--- src/rtl/norm_shift_pipe.sv ---
// norm_shift_pipe -- pipelined barrel shifter with optional normalizer.
//
// Purpose:
//   Shifts WIDTH-bit operands left logical, right logical or right
//   arithmetic. The shift is log-decomposed: the shift-amount bits are
//   spread over PIPE register stages, with the low bits applied first.
//   Right shifts also report a sticky bit, which is the OR of every 1-bit
//   that was shifted out. A valid/ready handshake moves the beats through.
//   All stages advance together whenever in_ready is high.
//
// Optional feature (macro NORM_SHIFT_LZC_EN):
//   When the macro is defined, mode 2'b11 ignores in_amt. It left-shifts
//   the operand by its own leading-zero count and reports that count on
//   out_lzc. When the macro is undefined, mode 2'b11 is a plain left
//   logical shift by in_amt, out_lzc is tied to 0 and no LZC logic exists.
//
// Ports:
//   clk        rising-edge clock
//   rst        synchronous active-high reset (clears stage valid flags)
//   in_valid   input beat valid
//   in_ready   block accepts a beat this cycle (out_ready || !out_valid)
//   in_data    operand, WIDTH bits
//   in_amt     unsigned shift amount, SHW bits
//   in_mode    00 left logical, 01 right logical, 10 right arith, 11 normalize
//   out_valid  result beat valid
//   out_ready  downstream accepts the result
//   out_data   shifted result
//   out_sticky OR of the 1-bits discarded by a right shift
//   out_lzc    leading-zero count (normalize mode only, else 0)
module norm_shift_pipe #(
  parameter int WIDTH = 28,
  parameter int SHW   = 5,
  parameter int PIPE  = 2
) (
  input  logic             clk,
  input  logic             rst,
  input  logic             in_valid,
  output logic             in_ready,
  input  logic [WIDTH-1:0] in_data,
  input  logic [SHW-1:0]   in_amt,
  input  logic [1:0]       in_mode,
  output logic             out_valid,
  input  logic             out_ready,
  output logic [WIDTH-1:0] out_data,
  output logic             out_sticky,
  output logic [SHW-1:0]   out_lzc
);

  typedef struct packed {
    logic             sticky;
    logic [WIDTH-1:0] data;
  } step_t;

  // Stage i handles the amount bits [stage_lo(i), stage_lo(i+1)). Because
  // PIPE <= SHW, every stage gets at least one bit.
  function automatic int stage_lo(input int i);
    return (i * SHW) / PIPE;
  endfunction

  // Applies the power-of-two shifts selected by amt[hi-1:lo]. Each step
  // can shift by WIDTH or more. In that case every bit is discarded, so a
  // large total amount naturally gives zero (or sign fill). The sticky bit
  // then collects every operand bit.
  function automatic step_t shift_bits(
    input logic [WIDTH-1:0] d,
    input logic             st,
    input logic [SHW-1:0]   amt,
    input logic             left,
    input logic             arith,
    input int               lo,
    input int               hi
  );
    step_t                     r;
    logic signed [WIDTH-1:0]   sd;
    int                        s;
    r.data   = d;
    r.sticky = st;
    for (int b = 0; b < SHW; b++) begin
      if (b >= lo && b < hi && amt[b]) begin
        s = 1 << b;
        if (left) begin
          r.data = r.data << s;
        end else begin
          r.sticky = r.sticky | (|(r.data & ~({WIDTH{1'b1}} << s)));
          if (arith) begin
            // Keep the arithmetic shift in a signed-only expression so
            // that the sign fill is not lost to unsigned context.
            sd     = r.data;
            sd     = sd >>> s;
            r.data = sd;
          end else begin
            r.data = r.data >> s;
          end
        end
      end
    end
    return r;
  endfunction

`ifdef NORM_SHIFT_LZC_EN
  // Leading-zero count. A zero operand returns WIDTH. If WIDTH equals
  // 2**SHW, that value wraps in SHW bits. This does no harm to the shift,
  // because a zero operand shifts to zero whatever the amount.
  function automatic logic [SHW-1:0] lead_zeros(input logic [WIDTH-1:0] d);
    int   n;
    logic found;
    n     = 0;
    found = 1'b0;
    for (int b = WIDTH - 1; b >= 0; b--) begin
      if (!found) begin
        if (d[b]) found = 1'b1;
        else      n     = n + 1;
      end
    end
    return SHW'(n);
  endfunction
`endif

  logic                 adv;

  // Front-end decode: mode to shift direction and effective amount.
  logic                 front_left;
  logic                 front_arith;
  logic [SHW-1:0]       front_amt;

  // Per-stage combinational inputs and results.
  logic [WIDTH-1:0]     d_in     [PIPE];
  logic                 st_in    [PIPE];
  logic [SHW-1:0]       amt_in   [PIPE];
  logic                 left_in  [PIPE];
  logic                 arith_in [PIPE];
  logic                 vld_in   [PIPE];
  step_t                res      [PIPE];

  // Pipeline registers. Only the valid flags are reset. The data outputs
  // are gated by valid, so they still read 0 after reset.
  logic [WIDTH-1:0]     data_p   [PIPE];
  logic                 sticky_p [PIPE];
  logic [SHW-1:0]       amt_p    [PIPE];
  logic                 left_p   [PIPE];
  logic                 arith_p  [PIPE];
  logic                 vld_p    [PIPE];

`ifdef NORM_SHIFT_LZC_EN
  logic [SHW-1:0]       front_lzc;
  logic [SHW-1:0]       lzc_in   [PIPE];
  logic [SHW-1:0]       lzc_p    [PIPE];
`endif

  assign adv      = out_ready || !out_valid;
  assign in_ready = adv;

  always_comb begin
    front_left  = (in_mode == 2'b00) || (in_mode == 2'b11);
    front_arith = (in_mode == 2'b10);
    front_amt   = in_amt;
`ifdef NORM_SHIFT_LZC_EN
    front_lzc   = '0;
    if (in_mode == 2'b11) begin
      front_lzc = lead_zeros(in_data);
      front_amt = front_lzc;
    end
`endif
  end

  always_comb begin
    d_in[0]     = in_data;
    st_in[0]    = 1'b0;
    amt_in[0]   = front_amt;
    left_in[0]  = front_left;
    arith_in[0] = front_arith;
    vld_in[0]   = in_valid;
`ifdef NORM_SHIFT_LZC_EN
    lzc_in[0]   = front_lzc;
`endif
    for (int i = 1; i < PIPE; i++) begin
      d_in[i]     = data_p[i-1];
      st_in[i]    = sticky_p[i-1];
      amt_in[i]   = amt_p[i-1];
      left_in[i]  = left_p[i-1];
      arith_in[i] = arith_p[i-1];
      vld_in[i]   = vld_p[i-1];
`ifdef NORM_SHIFT_LZC_EN
      lzc_in[i]   = lzc_p[i-1];
`endif
    end
    for (int i = 0; i < PIPE; i++) begin
      res[i] = shift_bits(d_in[i], st_in[i], amt_in[i], left_in[i],
                          arith_in[i], stage_lo(i), stage_lo(i + 1));
    end
  end

  // Stage boundaries: stage i registers the result of its amount-bit slice.
  always_ff @(posedge clk) begin
    if (rst) begin
      for (int i = 0; i < PIPE; i++) vld_p[i] <= 1'b0;
    end else if (adv) begin
      for (int i = 0; i < PIPE; i++) vld_p[i] <= vld_in[i];
    end
  end

  always_ff @(posedge clk) begin
    if (adv) begin
      for (int i = 0; i < PIPE; i++) begin
        data_p[i]   <= res[i].data;
        sticky_p[i] <= res[i].sticky;
        amt_p[i]    <= amt_in[i];
        left_p[i]   <= left_in[i];
        arith_p[i]  <= arith_in[i];
`ifdef NORM_SHIFT_LZC_EN
        lzc_p[i]    <= lzc_in[i];
`endif
      end
    end
  end

  assign out_valid  = vld_p[PIPE-1];
  assign out_data   = vld_p[PIPE-1] ? data_p[PIPE-1] : '0;
  assign out_sticky = vld_p[PIPE-1] & sticky_p[PIPE-1];
`ifdef NORM_SHIFT_LZC_EN
  assign out_lzc    = vld_p[PIPE-1] ? lzc_p[PIPE-1] : '0;
`else
  assign out_lzc    = '0;
`endif

endmodule
--- config.mk ---
export PLATFORM = asap7
export DESIGN_NAME = norm_shift_pipe
export DESIGN_NICKNAME = d
export VERILOG_FILES = /design/src/rtl/norm_shift_pipe.sv
export SDC_FILE = /design/constraint.sdc
export NUM_CORES = 1
export LEC_CHECK = 0
export ABC_AREA = 1
export BUFFER_PORTS_ARGS = -buffer_cell BUFx2_ASAP7_75t_R
export CORE_ASPECT_RATIO = 0.8
export CORE_UTILIZATION = 40
export CORNER = WC
export DETAILED_ROUTE_END_ITERATION = 7
export PLACE_DENSITY_LB_ADDON = 0.08
export SETUP_SLACK_MARGIN = 50.0
export SYNTH_ARGS = -nofsm -noshare
export SYNTH_HDL_FRONTEND = slang
export SYNTH_SLANG_ARGS = --single-unit
--- constraint.sdc ---
# times in ps, capacitances in fF
create_clock -name clk -period 490 [get_ports clk]
set_input_delay 147 -clock clk [delete_from_list [all_inputs] [get_ports clk]]
set_output_delay 147 -clock clk [all_outputs]
set_load 3 [all_outputs]
==> results of run 1 <==
## worst max-delay path by stage
| stage | to | depth (start not counted) |
|---|---|---|
| after floorplan | data_p[0][3] | 10 |
| after global placement | data_p[0][1] | 9 |
| after detailed placement | data_p[0][1] | 9 |
| after CTS | in_ready | 5 |
| after global routing | out_valid | 4 |
| final | in_ready | 5 |
## cell usage in the layout (no fill, tap or decap), types with 27 or more instances in the layout
master,instances
NOR2x2_ASAP7_75t_R,27
OAI21x1_ASAP7_75t_R,68
INVx1_ASAP7_75t_R,50
AO21x1_ASAP7_75t_R,53
BUFx3_ASAP7_75t_R,27
AOI21x1_ASAP7_75t_R,27
NAND2x1_ASAP7_75t_R,76
OA21x2_ASAP7_75t_R,51
NOR2x1_ASAP7_75t_R,73
BUFx6f_ASAP7_75t_R,33
AOI22x1_ASAP7_75t_R,55
BUFx2_ASAP7_75t_R,97
DFFHQNx1_ASAP7_75t_R,62
## state kept, by name (all words and copies together), names as in the netlist
register / cells
amt_p: 3
arith_p: 1
data_p: 56
left_p: 1
sticky_p: 2
vld_p: 2
## stage by stage
stage | std cells | total power, mW | worst slack, ps | area, um2 | utilization, %
after floorplan | 715 | 0.338 | 52.3 | 83.5 | -
after global placement | 880 | 0.377 | -8.10 | 91.5 | 45.0
after detailed placement | 880 | 0.378 | -14.8 | 91.5 | 45.0
after CTS | 910 | 0.474 | 15.0 | 96.8 | 47.6
after global routing | 936 | 0.510 | 3.04 | 102 | 50.0
final | 936 | 0.493 | 17.7 | 102 | 50.0
## metal layers
metal | track usage, % | up-vias | wire (um)
M1 | - | 2685 | -
M2 | 27.2 | 3791 | 1030
M3 | 15.5 | 350 | 923
M4 | 2.90 | 52 | 193
M5 | 2.43 | 0 | 54
M6 | 0 | 0 | 0
M7 | 0 | - | 0
## cell type report
class                           count  area, um2
Clock buffer                       15       1.62
Clock inverter                      1     0.0729
Fill cell                        1098        102
Inverter                           58       2.87
Multi-Input combinational cell    528       57.7
Sequential cell                    65       19.0
Tap cell                           94       2.74
Tie cell                            5      0.219
Timing Repair Buffer              168       17.3
Timing Repair inverter              2      0.175
## where the power goes
group / switching, mW / leakage, nW / internal [mW]
clock network: 0.0440 / 27.7 / 0.0448
logic: 0.118 / 1010 / 0.102
registers: 0.0287 / 198 / 0.154
## critical path: stages, from the launching register on
cell,delay (ps)
DFFHQNx2_ASAP7_75t_R,99
BUFx6f_ASAP7_75t_R,43
BUFx12f_ASAP7_75t_R,31
NOR2x2_ASAP7_75t_R,16
INVx2_ASAP7_75t_R,14
BUFx6f_ASAP7_75t_R,27
## cells by family (layout without fill, tap and decap cells)
kind of cell    Yosys count  in the layout  synth area share (%)
compound gates          297            297                  41.8
flops                    65             65                  22.8
other cells               1              5                0.0526
simple gates            231            231                  25.7
buf+inv                 117            244                  9.70
## what timing repair did
action | in CTS | in global routing
setup buffers | 11 | 21
setup endpoints to repair | 45 | 43
resized for setup | 67 | 54
pin swaps | 6 | 33
cloned | 3 | 5
hold buffers | 0 | 0
==> results.env, run 1 <==
OUTCOME='finished, final reports clean'
POST_ROUTE_CELLS_DRIVE_ABOVE_1_SHARE_PCT=38.1
FINALSETUPVIOLCOUNT=0
DETAILEDROUTE.FIRSTPASSITERATIONCOUNT=4
SETUP_TNS_PS=0
GLOBALROUTE.TOTALOVERFLOW=0
TOP_LEVEL_I_O_COUNT=75
VIAS_IN_THE_FIRST_GLOBAL_ROUTE=6020
GRT_MAX_DEGREE=50
GLOBAL_ROUTE_WIRE_LENGTH_BEFORE_REPAIR_UM=3310
SETUP.WORST_PATH.START='vld_p[0][1]'
TIMING_WORST_SLEW_PIN_VALUE_PS=193
R2R_CELLS=11
WORST_CLOCK_SKEW_PS=5.90
HOLD_VIOL=0
CLOCK-SINKS=65
WORST_R2R_ENDPOINT='sticky_p[0][1]'
PORT_BUFFERS=69
MAX_CAP_VIOL_COUNT=0
P_PER_AREA_mW_PER_MM2=4840
CP-END-KIND='primary output'
POSTSYNTHCELLCOUNT=711
ROOT_BUFFER='BUFx4_ASAP7_75t_R'
SYNTH.YOSYS.WARNINGS=1
DIE_H_UM=14.9
PLACE_HPWL_UM=1670
MAXSLEWHEADROOM_PCT=39.6
FINALMAXSLEWVIOLATIONS=0
POST_SYNTH.CELL_AREA_AVG_UM2=0.117
CTS.CLK_SLEW.WORST_PATHS_PS=32
FINAL_MIN_PERIOD_OVER_CLOCK_PERIOD_PCT=96.4
WL_PER_CELL_UM=2.36
DRT-VIAS-PER-INSTANCE=7.35
FP.DIEAREA_UM2=270
CELL_WITH_THE_MOST_INSTANCES_AFTER_SYNTHESIS='NOR2x1_ASAP7_75t_R'
MIN_PERIOD_PS=472
CLK-INSERTION-DELAY-LATE_PS=93
SYNTH_CELL_TYPE_COUNT=33
POWER.IR.VDD_WORST_uV=1490
TRITONCTS='done'
DIE_W_UM=18.1
NUM_ANTENNA_CELLS=0
CLOCK_PATH_BUFFERS=2
PLACE_CONGESTION=0.609
WORST_HOLD_PATH.NUM_CELLS=1
FINAL_ANTENNA_NET_COUNT=0
ROUTED_WIRELENGTH_UM=2210
CP_MAX_FO=4
WORST-SETUP-PATH-TYPE='flip-flop to primary output'
INITIAL_CORE_UTIL_PCT=40.8
SETUP_REPAIR_AFTER_GLOBAL_ROUTING_MISSED_ITS_MARGIN='yes'
SYNTH_LARGEST_TYPE_AREA_FRACTION_PCT=22.8
P_LEAK_nW=1240
RRSETUPSLACK_PS=47
WORST_HOLD_STARTPOINT='data_p[0][34]'
TRITONCTS.NUM_BUFFERS=9
SYN_AREA_UM2=83.1
ROUTE.DETAILED.DRC=0
TIMING.HOLD.WS_PS=79.9
SYNTH_SEQUENTIAL_AREA_RATIO_PCT=22.8
WORST-ENDPOINT-REQUIRED_PS=343
ACHIEVABLE_CLOCK_FREQUENCY_MHz=2120
NETLIST.TOP_CELL.BY_AREA='DFFHQNx1_ASAP7_75t_R'
AREA_GROWTH_SYN_TO_LAYOUT_PCT=22.4
DETAIL_ROUTE.ITER0.VIOLATIONS=147
ASYNCSETRESETFLOPFRACSYNTH_PCT=0
YOSYS_REGISTER_BITS=65
GLOBALROUTETOTALUTIL_PCT=9.73
CTS_HTREE_LEVELS=3
YS.FLOP_TYPE='DFFHQNx1_ASAP7_75t_R'
STARTPOINT_OF_THE_WORST_REGISTER_TO_REGISTER_PATH='amt_p[0][2]'
FLOORPLAN.ROWS=47
SYNTHTOPCELLSBYCOUNT='NOR2x1_ASAP7_75t_R, NAND2x1_ASAP7_75t_R, OAI21x1_ASAP7_75t_R'
VIAS=6878
TIMING.HOLD.WORST_ENDPOINT='data_p[0][34]'
CRIT_PATH_START_KIND='flip-flop'
NETLIST_TOP_CELLS_AREA='DFFHQNx1_ASAP7_75t_R, AOI22x1_ASAP7_75t_R, OAI21x1_ASAP7_75t_R'
FINAL_NETS=876
ARRIVAL_TIME_AT_THE_WORST_ENDPOINT_PS=325
WORST_HOLD_PATH_TYPE='flip-flop to flip-flop'
CORE_UM2=204
Power figures use the tool's default switching activity.
==> run 2: changes to the inputs <==
--- a/config.mk
+++ b/config.mk
@@ -11,7 +11,7 @@
 export CORE_UTILIZATION = 40
 export CORNER = WC
 export DETAILED_ROUTE_END_ITERATION = 7
-export PLACE_DENSITY_LB_ADDON = 0.08
+export PLACE_DENSITY_LB_ADDON = 0.15
 export SETUP_SLACK_MARGIN = 50.0
 export SYNTH_ARGS = -nofsm -noshare
 export SYNTH_HDL_FRONTEND = slang
==> results.env, run 2 (synthesis results as in run 1) <==
R2R_CELLS=10
STARTPOINT_OF_THE_WORST_REGISTER_TO_REGISTER_PATH='left_p[0]'
PLACE_HPWL_UM=1540
HOLD_VIOL=0
DETAILEDROUTE.FIRSTPASSITERATIONCOUNT=4
LARGEST_REGISTER_FF_COUNT=56
DIE_H_UM=14.9
TIMING_WORST_SLEW_PIN_VALUE_PS=176
FP.DIEAREA_UM2=270
CORE_UM2=204
RRSETUPSLACK_PS=55
INITIAL_CORE_UTIL_PCT=40.8
DRT-VIAS-PER-INSTANCE=7.25
WORST-SETUP-PATH-TYPE='flip-flop to primary output'
NUM_ANTENNA_CELLS=0
P_PER_AREA_mW_PER_MM2=5070
TOP_REGS='data_p x56, amt_p x3'
P_LEAK_nW=1080
CTS.CLK_SLEW.WORST_PATHS_PS=35
SETUP.WORST_PATH.START='vld_p[0][1]'
TRITONCTS.NUM_BUFFERS=9
CLOCK-SINKS=65
FINAL_NETS=845
FINAL_DESIGN_AREA_NO_FILL_UM2=95.6
ROUTE.DETAILED.DRC=0
GLOBALROUTE.TOTALOVERFLOW=0
TRITONCTS='done'
FINALMAXSLEWVIOLATIONS=0
CLK-INSERTION-DELAY-LATE_PS=93
FINAL_COMMON_CELL='BUFx2_ASAP7_75t_R'
WORST_HOLD_PATH_TYPE='flip-flop to flip-flop'
MAX_CAP_VIOL_COUNT=0
CP_MAX_FO=28
CLOCK_PATH_BUFFERS=2
TIMING.HOLD.WS_PS=78.8
ROOT_BUFFER='BUFx4_ASAP7_75t_R'
CRIT_PATH_START_KIND='flip-flop'
WL_PER_CELL_UM=2.17
POST_ROUTE_CELLS_DRIVE_ABOVE_1_SHARE_PCT=32.6
WORST_R2R_ENDPOINT='sticky_p[0][1]'
GLOBAL_ROUTE_WIRE_LENGTH_BEFORE_REPAIR_UM=3100
CP-ENDPOINT='out_data[22]'
WORST_CLOCK_SKEW_PS=6.27
MOST_FREQUENT_CELLS_IN_THE_LAYOUT='BUFx2_ASAP7_75t_R, NOR2x1_ASAP7_75t_R, NAND2x1_ASAP7_75t_R'
CTS_HTREE_LEVELS=3
FINALSETUPVIOLCOUNT=0
CTSHOLDBUFFERS=0
FINAL_MIN_PERIOD_OVER_CLOCK_PERIOD_PCT=96.1
SETUP_TNS_PS=0
REG_WITH_MOST_FFS='data_p'
ACHIEVABLE_CLOCK_FREQUENCY_MHz=2120
DETAIL_ROUTE.ITER0.VIOLATIONS=144
WORST-ENDPOINT-REQUIRED_PS=343
PORT_BUFFERS=69
GLOBALROUTETOTALUTIL_PCT=8.80
FINAL_ANTENNA_NET_COUNT=0
POWER.IR.VDD_WORST_uV=1860
FLOORPLAN.ROWS=47
SETUP_REPAIR_AFTER_GLOBAL_ROUTING_MISSED_ITS_MARGIN='yes'
PLACE_CONGESTION=0.579
AREA_GROWTH_SYN_TO_LAYOUT_PCT=15.1
GRT_MAX_DEGREE=40
PLACED_CELL_AREA_UM2=91.2
MIN_PERIOD_PS=471
CP-END-KIND='primary output'
TOP_LEVEL_I_O_COUNT=75
ARRIVAL_TIME_AT_THE_WORST_ENDPOINT_PS=324
ROUTED_WIRELENGTH_UM=1960
VIAS=6560
VIAS_IN_THE_FIRST_GLOBAL_ROUTE=6190
DIE_W_UM=18.1
MAXSLEWHEADROOM_PCT=45.1
OUTCOME='finished, final reports clean'
-- run 2: cell types whose count changed in the layout (fill, tap and decap cells not counted), moves of 2 or more --
cell / change
BUFx2_ASAP7_75t_R: +6
NAND2x2_ASAP7_75t_R: -8
BUFx3_ASAP7_75t_R: -16
NOR2x2_ASAP7_75t_R: -15
NAND2x1_ASAP7_75t_R: +8
BUFx10_ASAP7_75t_R: +2
NOR2x1_ASAP7_75t_R: +15
BUFx12f_ASAP7_75t_R: -8
BUFx5_ASAP7_75t_R: +3
AO22x2_ASAP7_75t_R: -2
INVx4_ASAP7_75t_R: -3
BUFx6f_ASAP7_75t_R: -19
AO22x1_ASAP7_75t_R: +2
INVx3_ASAP7_75t_R: +3
-- run 2: worst max-delay path: stages, from the launching register on --
cell and delay, ps:
DFFHQNx2_ASAP7_75t_R 107, BUFx12f_ASAP7_75t_R 44, NOR2x1_ASAP7_75t_R 24, BUFx2_ASAP7_75t_R 38
-- run 2: worst min-delay path by stage --
stage                    end           from  cells after the start
4_1_cts          vld_p[0][1]            rst                      3
3_5_place_dp   data_p[0][53]  data_p[0][53]                      1
3_3_place_gp   data_p[0][53]  data_p[0][53]                      1
2_1_floorplan  data_p[0][53]  data_p[0][53]                      1
6_report       data_p[0][53]  data_p[0][53]                      1
5_1_grt          vld_p[0][1]            rst                      3
-- run 2: cell type report --
class,instances,area [um2]
Clock inverter,2,0.146
Clock buffer,14,2.00
Inverter,58,2.92
Tap cell,94,2.74
Fill cell,1102,108
Multi-Input combinational cell,528,56.3
Sequential cell,65,19.0
Tie cell,5,0.219
Timing Repair Buffer,137,12.1
Timing Repair inverter,2,0.175
-- run 2: metrics by stage --
step           std cells  total power [mW]  setup slack (ps)  utilization (%)
2_1_floorplan        715             0.338              52.3                -
3_3_place_gp         872             0.371              1.52             44.8
3_5_place_dp         872             0.373             -5.92             44.8
4_1_cts              900             0.482              20.0             46.6
5_1_grt              905             0.501              3.02             47.0
6_report             905             0.485              19.0             47.0
-- run 2: power breakdown --
part	internal, mW	total, mW	switching (mW)
clock	0.0622	0.108	0.0462
combinational	0.0864	0.198	0.111
sequential	0.154	0.179	0.0247
total	0.302	0.485	0.182
-- run 2: repair_timing --
item | CTS | global route
cloned | 3 | 1
pin swaps | 4 | 9
gates resized for setup | 15 | 12
setup buffers | 9 | 4
setup endpoints to repair | 40 | 43
endpoints found under the hold margin | 0 | 0
-- run 2: metal layers --
| layer | routed length, um | vias to the layer above | global-route usage, % | part of all wire, % |
|---|---|---|---|---|
| M7 | 0 | - | 0 | 0 |
| M6 | 0 | 0 | 0 | 0 |
| M5 | 61 | 0 | 2.36 | 3.1 |
| M4 | 144 | 58 | 2.20 | 7.3 |
| M3 | 878 | 317 | 15.6 | 45 |
| M2 | 878 | 3562 | 22.8 | 45 |
| M1 | - | 2623 | - | - |
==> run 3: changes to the inputs <==
--- a/config.mk
+++ b/config.mk
@@ -6,6 +6,7 @@
 export NUM_CORES = 1
 export LEC_CHECK = 0
 export ABC_AREA = 1
+export ABC_CLOCK_PERIOD_IN_PS = 410
 export BUFFER_PORTS_ARGS = -buffer_cell BUFx2_ASAP7_75t_R
 export CORE_ASPECT_RATIO = 0.8
 export CORE_UTILIZATION = 40
==> constraint.sdc (replaced) <==
# times in ps, capacitances in fF
create_clock -name clk -period 410 [get_ports clk]
set_input_delay 123 -clock clk [delete_from_list [all_inputs] [get_ports clk]]
set_output_delay 123 -clock clk [all_outputs]
set_load 3 [all_outputs]
==> results.env, run 3 (synthesis results as in run 1) <==
TIMING.HOLD.WORST_ENDPOINT='amt_p[0][3]'
FINAL_NETS=938
FINALSETUPVIOLCOUNT=55
CRIT_BUF_INV=2
WORST-ENDPOINT-REQUIRED_PS=287
REG_WITH_MOST_FFS='data_p'
SETUP_REPAIR_AFTER_GLOBAL_ROUTING_MISSED_ITS_MARGIN='yes'
WORST_HOLD_PATH.NUM_CELLS=2
CLK-INSERTION-DELAY-LATE_PS=93
CTS.CLK_SLEW.WORST_PATHS_PS=31
SLOWEST_STAGE='DFFHQNx2_ASAP7_75t_R'
PLACE_HPWL_UM=1620
P_CLK_SHARE_PCT=20.0
PLACED_CELL_AREA_UM2=97.1
WORST_R2R_ENDPOINT='sticky_p[0][1]'
POST_ROUTE_CELLS_DRIVE_ABOVE_1_SHARE_PCT=42.5
MAX_CAP_VIOL_COUNT=0
FINAL_COMMON_CELL='BUFx2_ASAP7_75t_R'
P_COMB_SHARE_PCT=45.6
ROUTE.DETAILED.DRC=0
WORST_HOLD_STARTPOINT='in_amt[3]'
ARRIVAL_TIME_AT_THE_WORST_ENDPOINT_PS=326
RRSETUPSLACK_PS=-37
TOP_REGS='data_p x56, amt_p x3'
TIMING_WORST_SLEW_PIN_VALUE_PS=186
DIE_H_UM=14.9
ROUTE.M4.WL_UM=197
CP_TOP_FAMILY='flip-flops'
GLOBALROUTETOTALUTIL_PCT=9.22
FINAL_MIN_PERIOD_OVER_CLOCK_PERIOD_PCT=110
CTS_HTREE_LEVELS=3
SETUP_WS_PS=-39.2
VIAS_IN_THE_FIRST_GLOBAL_ROUTE=6421
GLOBAL_ROUTE_WIRE_LENGTH_BEFORE_REPAIR_UM=3210
STARTPOINT_OF_THE_WORST_REGISTER_TO_REGISTER_PATH='amt_p[0][2]'
TOP_LEVEL_I_O_COUNT=75
MOST_FREQUENT_CELLS_IN_THE_LAYOUT='BUFx2_ASAP7_75t_R, NOR2x1_ASAP7_75t_R, NAND2x1_ASAP7_75t_R'
FP.DIEAREA_UM2=270
CLOCK_PATH_BUFFERS=2
CRIT_PATH_START_KIND='flip-flop'
TRITONCTS='done'
M2_LENGTH_UM=925
SW_FRAC_OF_TOTAL_PCT=36.3
FINAL_DESIGN_AREA_NO_FILL_UM2=110
CTSHOLDBUFFERS=0
STDCELL_COUNT=998
ROUTED_WIRELENGTH_UM=2130
P_INT_uW=395
TRITONCTS.NUM_BUFFERS=9
CP-END-KIND='primary output'
PLACE_CONGESTION=0.575
ROOT_BUFFER='BUFx4_ASAP7_75t_R'
GLOBALROUTE.TOTALOVERFLOW=0
MIN_PERIOD_PS=449
P_LEAK_nW=1490
WORST-SETUP-PATH-TYPE='flip-flop to primary output'
GRT_MAX_DEGREE=29
DETAIL_ROUTE.ITER0.VIOLATIONS=131
POWER.IR.VDD_WORST_uV=2040
CRITICAL_PATH.MAX_STAGE_DELAY_PS=112
UTILIZATION_PCT=54.1
WORST_CLOCK_SKEW_PS=5.40
CLOCK-SINKS=65
WORST_HOLD_PATH_TYPE='input port to flip-flop'
ACHIEVABLE_CLOCK_FREQUENCY_MHz=2230
PLACED_CELLS_INCL_TAPS=932
WL_PER_CELL_UM=2.13
P_SW_uW=227
FINAL_ANTENNA_NET_COUNT=0
MAXSLEWHEADROOM_PCT=41.8
DETAILEDROUTE.FIRSTPASSITERATIONCOUNT=4
FINAL_TOTAL_POWER_uW=624
DRT-VIAS-PER-INSTANCE=7.14
M3_LAYER_WIRE_LENGTH_IN_THE_ROUTED_DESIGN_UM=940
R2R_CELLS=11
INITIAL_CORE_UTIL_PCT=40.8
VIAS=7122
FINALMAXSLEWVIOLATIONS=0
CP_MAX_FO=26
TOPROUTINGLAYERUSED='M5'
P_PER_AREA_mW_PER_MM2=5660
DIE_W_UM=18.1
CRIT_PATH_CELL_TRACE='BUFx12f > NOR2x1 > BUFx3'
SEQUENTIALPOWERSHARE_PCT=34.5
PORT_BUFFERS=69
FAILED_CHECKS='negative setup slack'
LARGEST_REGISTER_FF_COUNT=56
HOLD_VIOL=0
OUTCOME='finished, violations left'
AREA_GROWTH_SYN_TO_LAYOUT_PCT=32.5
NUM_ANTENNA_CELLS=0
FLOORPLAN.ROWS=47
CORE_UM2=204
## run 3: cell count changes in the layout (fill, tap and decap cells not counted), sizes merged
cell	change
INV	-2
BUF	+95
## run 3: power by group through the flow
| stage | Clock, mW | Combinational (mW) | Sequential, mW |
|---|---|---|---|
| finish | 0.125 | 0.284 | 0.215 |
| floorplan | 0 | 0.194 | 0.213 |
| CTS | 0.127 | 0.270 | 0.214 |
| global placement | 0 | 0.248 | 0.219 |
| detailed placement | 0 | 0.250 | 0.219 |
| global route | 0.131 | 0.297 | 0.216 |
## run 3: how the worst max path moves through the flow
stage,cells past startpoint,start,end
floorplan,12,left_p[0],sticky_p[0][1]
global placement,10,in_mode[0],data_p[0][13]
detailed placement,10,in_mode[0],data_p[0][13]
CTS,3,vld_p[0][1],out_data[20]
global route,3,vld_p[0][1],out_data[20]
finish,3,vld_p[0][1],out_data[20]
## run 3: cell type report
cell class,instances,area (um2)
Inverter,58,3.19
Fill cell,1094,93.4
Multi-Input combinational cell,528,57.3
Tap cell,94,2.74
Tie cell,5,0.219
Timing Repair inverter,2,0.175
Sequential cell,65,19.0
Timing Repair Buffer,230,25.5
Clock buffer,16,2.06
## run 3: through the flow
step / TNS, ps / hold slack [ps] / worst slack (ps)
floorplan: 0 / 75.5 / 5.51
global placement: -1540 / 78.3 / -61.1
detailed placement: -1654 / 78.4 / -65.5
CTS: -1331 / 53.5 / -39.9
global route: -2029 / 49.6 / -54.1
finish: -1336 / 58.5 / -39.2
## run 3: per-layer routing
metal  up-vias  track usage, %
M7           -               0
M6           0               0
M5           0            2.54
M4          59            2.86
M3         374            16.0
M2        3880            23.8
M1        2809               -
## run 3: what timing repair did
item,CTS,global route
gates resized for setup,116,69
setup buffers,16,23
endpoints found under the setup margin,81,84
pin swaps,44,37
cloned,4,7
